`src/rtl/aes_defs.sv`:
```
// Shared AES definitions: round count, FSM encodings, inverse S-box table,
// and the GF(2^8) helpers used by the inverse cipher datapath.
package aes_defs;

   localparam int NR = 10;

   typedef enum logic [1:0] {
      ST_IDLE  = 2'd0,
      ST_ROUND = 2'd1,
      ST_FINAL = 2'd2
   } state_t;

   // Inverse S-box, entry 0 in the most significant byte.
   localparam logic [2047:0] INV_SBOX = {
      128'h52096ad53036a538bf40a39e81f3d7fb,
      128'h7ce339829b2fff87348e4344c4dee9cb,
      128'h547b9432a6c2233dee4c950b42fac34e,
      128'h082ea16628d924b2765ba2496d8bd125,
      128'h72f8f66486689816d4a45ccc5d65b692,
      128'h6c704850fdedb9da5e154657a78d9d84,
      128'h90d8ab008cbcd30af7e45805b8b34506,
      128'hd02c1e8fca3f0f02c1afbd0301138a6b,
      128'h3a9111414f67dcea97f2cfcef0b4e673,
      128'h96ac7422e7ad3585e2f937e81c75df6e,
      128'h47f11a711d29c5896fb7620eaa18be1b,
      128'hfc563e4bc6d279209adbc0fe78cd5af4,
      128'h1fdda8338807c731b11210592780ec5f,
      128'h60517fa919b54a0d2de57a9f93c99cef,
      128'ha0e03b4dae2af5b0c8ebbb3c83539961,
      128'h172b047eba77d626e169146355210c7d
   };

   function automatic logic [7:0] xtime(input logic [7:0] b);
      return {b[6:0], 1'b0} ^ (b[7] ? 8'h1b : 8'h00);
   endfunction

   function automatic logic [7:0] gf_mul9(input logic [7:0] b);
      logic [7:0] x2, x4, x8;
      x2 = xtime(b);
      x4 = xtime(x2);
      x8 = xtime(x4);
      return x8 ^ b;
   endfunction

   function automatic logic [7:0] gf_mulb(input logic [7:0] b);
      logic [7:0] x2, x4, x8;
      x2 = xtime(b);
      x4 = xtime(x2);
      x8 = xtime(x4);
      return x8 ^ x2 ^ b;
   endfunction

   function automatic logic [7:0] gf_muld(input logic [7:0] b);
      logic [7:0] x2, x4, x8;
      x2 = xtime(b);
      x4 = xtime(x2);
      x8 = xtime(x4);
      return x8 ^ x4 ^ b;
   endfunction

   function automatic logic [7:0] gf_mule(input logic [7:0] b);
      logic [7:0] x2, x4, x8;
      x2 = xtime(b);
      x4 = xtime(x2);
      x8 = xtime(x4);
      return x8 ^ x4 ^ x2;
   endfunction

   // Row r rotates right by r columns; byte index is row + 4*column.
   function automatic logic [127:0] inv_shift_rows(input logic [127:0] s);
      logic [127:0] res;
      res = '0;
      for (int c = 0; c < 4; c++) begin
         for (int r = 0; r < 4; r++) begin
            res[127-8*(r+4*c) -: 8] = s[127-8*(r+4*((c-r+4)%4)) -: 8];
         end
      end
      return res;
   endfunction

   function automatic logic [31:0] inv_mix_column(input logic [31:0] col);
      logic [7:0] a0, a1, a2, a3;
      a0 = col[31:24];
      a1 = col[23:16];
      a2 = col[15:8];
      a3 = col[7:0];
      return {gf_mule(a0) ^ gf_mulb(a1) ^ gf_muld(a2) ^ gf_mul9(a3),
              gf_mul9(a0) ^ gf_mule(a1) ^ gf_mulb(a2) ^ gf_muld(a3),
              gf_muld(a0) ^ gf_mul9(a1) ^ gf_mule(a2) ^ gf_mulb(a3),
              gf_mulb(a0) ^ gf_muld(a1) ^ gf_mul9(a2) ^ gf_mule(a3)};
   endfunction

endpackage

```
`src/rtl/engine_inv_sbox.sv`:
```
// Single-byte inverse S-box lookup, purely combinational.
module engine_inv_sbox
   import aes_defs::*;
(
   input  logic [7:0] i_byte,
   output logic [7:0] o_byte
);

   // Table is stored entry 0 first, so index from the top using ~i_byte.
   assign o_byte = INV_SBOX[{~i_byte, 3'b000} +: 8];

endmodule

```
`src/rtl/engine_inverse_round_transformer.sv`:
```
// Iterative AES-128 inverse cipher: one round per clock, done pulse on completion.
module engine_inverse_round_transformer
   import aes_defs::*;
(
   input  logic         clk,
   input  logic         rst_,
   input  logic         transformer_start,
   input  logic [127:0] ciphertext,
   input  logic [127:0] round0_key,
   input  logic [127:0] round1_key,
   input  logic [127:0] round2_key,
   input  logic [127:0] round3_key,
   input  logic [127:0] round4_key,
   input  logic [127:0] round5_key,
   input  logic [127:0] round6_key,
   input  logic [127:0] round7_key,
   input  logic [127:0] round8_key,
   input  logic [127:0] round9_key,
   input  logic [127:0] round10_key,
   output logic [127:0] plaintext,
   output logic         transformer_done
);

   state_t       r_state;
   logic [3:0]   r_ctr;
   logic [127:0] r_data;
   logic [127:0] r_plain;
   logic         r_done;

   state_t       w_state_nx;
   logic [3:0]   w_ctr_nx;
   logic [127:0] w_data_nx;
   logic [127:0] w_plain_nx;
   logic         w_done_nx;

   logic [127:0] w_isr;
   logic [127:0] w_isb;
   logic [127:0] w_key;
   logic [127:0] w_ark;
   logic [127:0] w_imc;

   assign w_isr = inv_shift_rows(r_data);

   for (genvar g = 0; g < 16; g++) begin : g_isb
      engine_inv_sbox u_isb (
         .i_byte(w_isr[8*g +: 8]),
         .o_byte(w_isb[8*g +: 8])
      );
   end

   // Middle-round key chosen by the down-counter.
   always_comb begin
      w_key = '0;
      case (r_ctr)
         4'd1:    w_key = round1_key;
         4'd2:    w_key = round2_key;
         4'd3:    w_key = round3_key;
         4'd4:    w_key = round4_key;
         4'd5:    w_key = round5_key;
         4'd6:    w_key = round6_key;
         4'd7:    w_key = round7_key;
         4'd8:    w_key = round8_key;
         4'd9:    w_key = round9_key;
         default: w_key = '0;
      endcase
   end

   assign w_ark = w_isb ^ w_key;

   for (genvar g = 0; g < 4; g++) begin : g_imc
      assign w_imc[32*g +: 32] = inv_mix_column(w_ark[32*g +: 32]);
   end

   // Next-state and datapath update selection; done is low unless finishing.
   always_comb begin
      w_state_nx = r_state;
      w_ctr_nx   = r_ctr;
      w_data_nx  = r_data;
      w_plain_nx = r_plain;
      w_done_nx  = 1'b0;
      case (r_state)
         ST_IDLE: begin
            if (transformer_start) begin
               w_data_nx  = ciphertext ^ round10_key;
               w_ctr_nx   = 4'(NR - 1);
               w_state_nx = ST_ROUND;
            end
         end
         ST_ROUND: begin
            w_data_nx = w_imc;
            w_ctr_nx  = r_ctr - 4'd1;
            if (r_ctr == 4'd1) begin
               w_state_nx = ST_FINAL;
            end
         end
         ST_FINAL: begin
            w_plain_nx = w_isb ^ round0_key;
            w_done_nx  = 1'b1;
            w_state_nx = ST_IDLE;
         end
         default: begin
            w_state_nx = ST_IDLE;
         end
      endcase
   end

   // State, counter, round state and output registers with synchronous reset.
   always_ff @(posedge clk) begin
      if (rst_) begin
         r_state <= ST_IDLE;
         r_ctr   <= '0;
         r_data  <= '0;
         r_plain <= '0;
         r_done  <= 1'b0;
      end else begin
         r_state <= w_state_nx;
         r_ctr   <= w_ctr_nx;
         r_data  <= w_data_nx;
         r_plain <= w_plain_nx;
         r_done  <= w_done_nx;
      end
   end

   assign plaintext        = r_plain;
   assign transformer_done = r_done;

endmodule

```
`config.mk`:
```
export PLATFORM = asap7
export DESIGN_NAME = engine_inverse_round_transformer
export DESIGN_NICKNAME = d
export VERILOG_FILES = /design/src/rtl/aes_defs.sv /design/src/rtl/engine_inv_sbox.sv /design/src/rtl/engine_inverse_round_transformer.sv
export SDC_FILE = /design/constraint.sdc
export NUM_CORES = 2
export LEC_CHECK = 0
export BUFFER_PORTS_ARGS = -buffer_cell BUFx2_ASAP7_75t_R
export CAP_MARGIN = 20
export CORE_ASPECT_RATIO = 0.6
export CORE_UTILIZATION = 36
export CORNER = BC
export CTS_BUF_LIST = BUFx8_ASAP7_75t_R
export DETAILED_ROUTE_END_ITERATION = 7
export HOLD_SLACK_MARGIN = 3.0
export REMOVE_ABC_BUFFERS = 1
export SYNTH_ARGS = -nofsm -noshare
export SYNTH_HDL_FRONTEND = slang
export SYNTH_SLANG_ARGS = --single-unit
```
`constraint.sdc`:
```
# times in ps, capacitances in fF
create_clock -name clk -period 590 [get_ports clk]
set_input_delay 0 -clock clk [delete_from_list [all_inputs] [get_ports clk]]
set_output_delay 0 -clock clk [all_outputs]
set_load 0.5 [all_outputs]
```
==> flow_summary.yaml <==
synthesis:
  synth_area_leaders: "AO21x1 (11%), XNOR2x2 (9.8%), BUFx2 (6.9%)"
  synth.most_common_cell: "AO21x1"
  synth_seq_cells: 263
  synthArstFlopShare: 0
  syn_area_sq_um: 1410
  ys.flop_type: "DFFHQNx1"
  synth_compound_area_frac: 0.479
  synth-xor-area-share: 0.150
  syn_avg_cell_area_sq_um: 0.111
  yosysWarnings: 1
  synthSimpleGateAreaFrac: 0.221
  synth_top_cell_area_share: 0.108
  synth_area_leader_cell: "AO21x1"
  synthTopCellsByCount: "AO21x1 (1741), BUFx2 (1341), XNOR2x2 (864), OA21x2 (834), AND2x2 (818)"
  synth_cell_type_count: 51
  postSynthCellCount: 12700
  synth_comb_area_leader: "compound AO/OA/AOI/OAI gates"
  yosysSeqAreaShare: 0.0544
  synthAdderAreaFrac: 0.00177
die:
  core_area_sq_um: 3900
  die_width_um: 82.8
  ioPinCount: 1668
  fp.dieArea_sq_um: 4180
  rows: 179
  start_util: 0.361
  die_height_um: 50.5
clock_tree:
  clkTransAtPathRegs_ps: 13
  clk_path_buf_depth: 3
  cts-root-buf: "BUFx8"
  cts_tree: "done"
  postCtsSetupBuffers: 0
  clock_latency_ps: 87
  cts.sinks: 263
  cts_buffers: 44
  cts.htree.levels: 2
cells_and_area:
  final_layout_size_suffix_gt1_frac: 0.543
  nets: 16500
  insertedDiodeCount: 0
  syn2layout_area_growth_pct: 14.4
outcome:
  status: "complete, but fails checks"
  violations: "negative setup slack"
detailed_routing:
  wirelength_um: 89300
  drcViolationCount: 0
  ant_nets: 0
  drtPass1Iterations: 6
  via_per_inst: 10.9
  wire_per_inst_um: 5.71
  drt_iter0_drc: 6967
  vias: 170000
timing:
  setup_ws_ps: -18.0
  fin_skew_ps: 9.74
  hold_viol: 0
  fin_tns_setup_ps: -54.4
  whs_ps: 17.9
  max_freq_ghz: 1.64
  worstMarginPinSlew_ps: 299
  rsz0062_at_grt: "no"
  min_period_ps: 608
  slew_headroom: 0.0654
  slew_viol_final: 0
  period_share: 1.03
  finalSetupViolCount: 8
critical_path:
  critPathKind: "reg2reg"
  crit_required_ps: 670
  cp-start-kind: "flip-flop"
  crit_fanout: 53
  cp.arrival_ps: 688
  critical_path.endpoint_type: "flip-flop"
global_routing:
  grt_pass1_vias: 132000
  grt_overflow: 0
  grt_max_degree: 95
  grt_pass1_wl_um: 113000
  grt_usage: 0.239
placed_design:
  gp_congestion: 0.763
  post-dp-hpwl_um: 69700
  io_buffers: 1667
  pre_cts_ws_ps: 24.8
job:
  cap_viol_max_count: 0
worst_hold_path:
  min_path_type: "in2reg"
-- final timing paths --
path | depth (start not counted) | to | slack (ps) | startpoint
setup / recovery | 16 | r_data[100]$_SDFFE_PP0P_ | -18 | r_ctr[0]$_SDFFE_PP0P_
hold / removal | 9 | r_data[42]$_SDFFE_PP0P_ | 18 | round10_key[42]
setup reg to reg | 16 | r_data[100]$_SDFFE_PP0P_ | -18 | r_ctr[0]$_SDFFE_PP0P_
hold reg to reg | 3 | plaintext[14]$_SDFFE_PP0P_ | 61 | plaintext[14]$_SDFFE_PP0P_
-- per-stage QoR --
step                       util  cells  area, sq um
after global routing      0.414  15700         1610
after floorplan               -  11200         1290
after CTS                 0.414  15700         1610
final                     0.414  15700         1610
after detailed placement  0.381  14000         1490
after global placement    0.381  14000         1490
-- metal layers --
metal | vias up | track usage | wire, um
M1 | 52600 | - | -
M7 | - | 0 | 14
M2 | 87200 | 0.475 | 24900
M3 | 25600 | 0.361 | 31900
M4 | 4545 | 0.223 | 22400
M6 | 34 | 0.00750 | 571
M5 | 455 | 0.142 | 9520
-- cell usage in the layout, fill, tap and decap left out, types with 61 or more instances in the layout --
cell,instances
XNOR2x2,864
OAI21x1,246
AO222x2,155
OR2x2,202
AO22x1,278
AND2x2,814
AND3x1,430
BUFx6f,137
INVx1,315
DFFHQNx2,64
AOI21x1,289
NOR2x1,336
NAND2x1,740
XOR2x2,395
OA21x2,834
OA211x2,638
BUFx2,3253
BUFx3,387
AOI22x1,91
AO221x1,629
AOI221x1,61
AO32x1,459
AND4x1,135
AOI211x1,76
OA22x2,63
DFFHQNx1,195
OR3x1,487
AO21x1,1741
OR4x1,157
-- cell families (layout without fill, tap and decap cells) --
group / after synthesis / in the layout
flops: 263 / 263
buf+inv: 1898 / 4196
simple gates: 3433 / 3433
fa+ha+maj: 19 / 19
xor+xnor: 1313 / 1313
compound gates: 5798 / 5798
-- area by class of cell --
| class | count | area (sq um) |
|---|---|---|
| fillers | 19900 | 2290 |
| multi-input cells | 10600 | 1200 |
| repair buffers | 3777 | 291 |
| flip-flops and latches | 263 | 77.7 |
| well taps | 629 | 18.3 |
| inverters | 340 | 15.4 |
| clock buffers | 51 | 8.92 |
| clock inverters | 28 | 2.07 |
-- worst max-delay path, cell delays in order (launching register included) --
cell	delay (ps)
DFFHQNx3	72
BUFx6f	25
AND2x2	57
AO21x1	25
AO222x2	33
OR3x1	34
AND3x1	21
AOI22x1	12
AND5x2	44
XOR2x2	37
XNOR2x2	26
XNOR2x2	21
XNOR2x2	27
XNOR2x1	16
XOR2x2	27
AOI21x1	7
BUFx2	17
-- registers in the layout, summed over array words and instances, names as in the netlist --
register and count:
plaintext 128, transformer_done 1, r_data 128, r_ctr 4, r_state 2
-- timing repair --
item	CTS	global route
hold buffers	1586	0
endpoints found under the hold margin	257	0
resized for setup	0	4
setup endpoints to repair	0	8
Power is left out: the tool's default activity adds up to more than one toggle a clock period on the data nets, which glitch-free logic cannot reach.
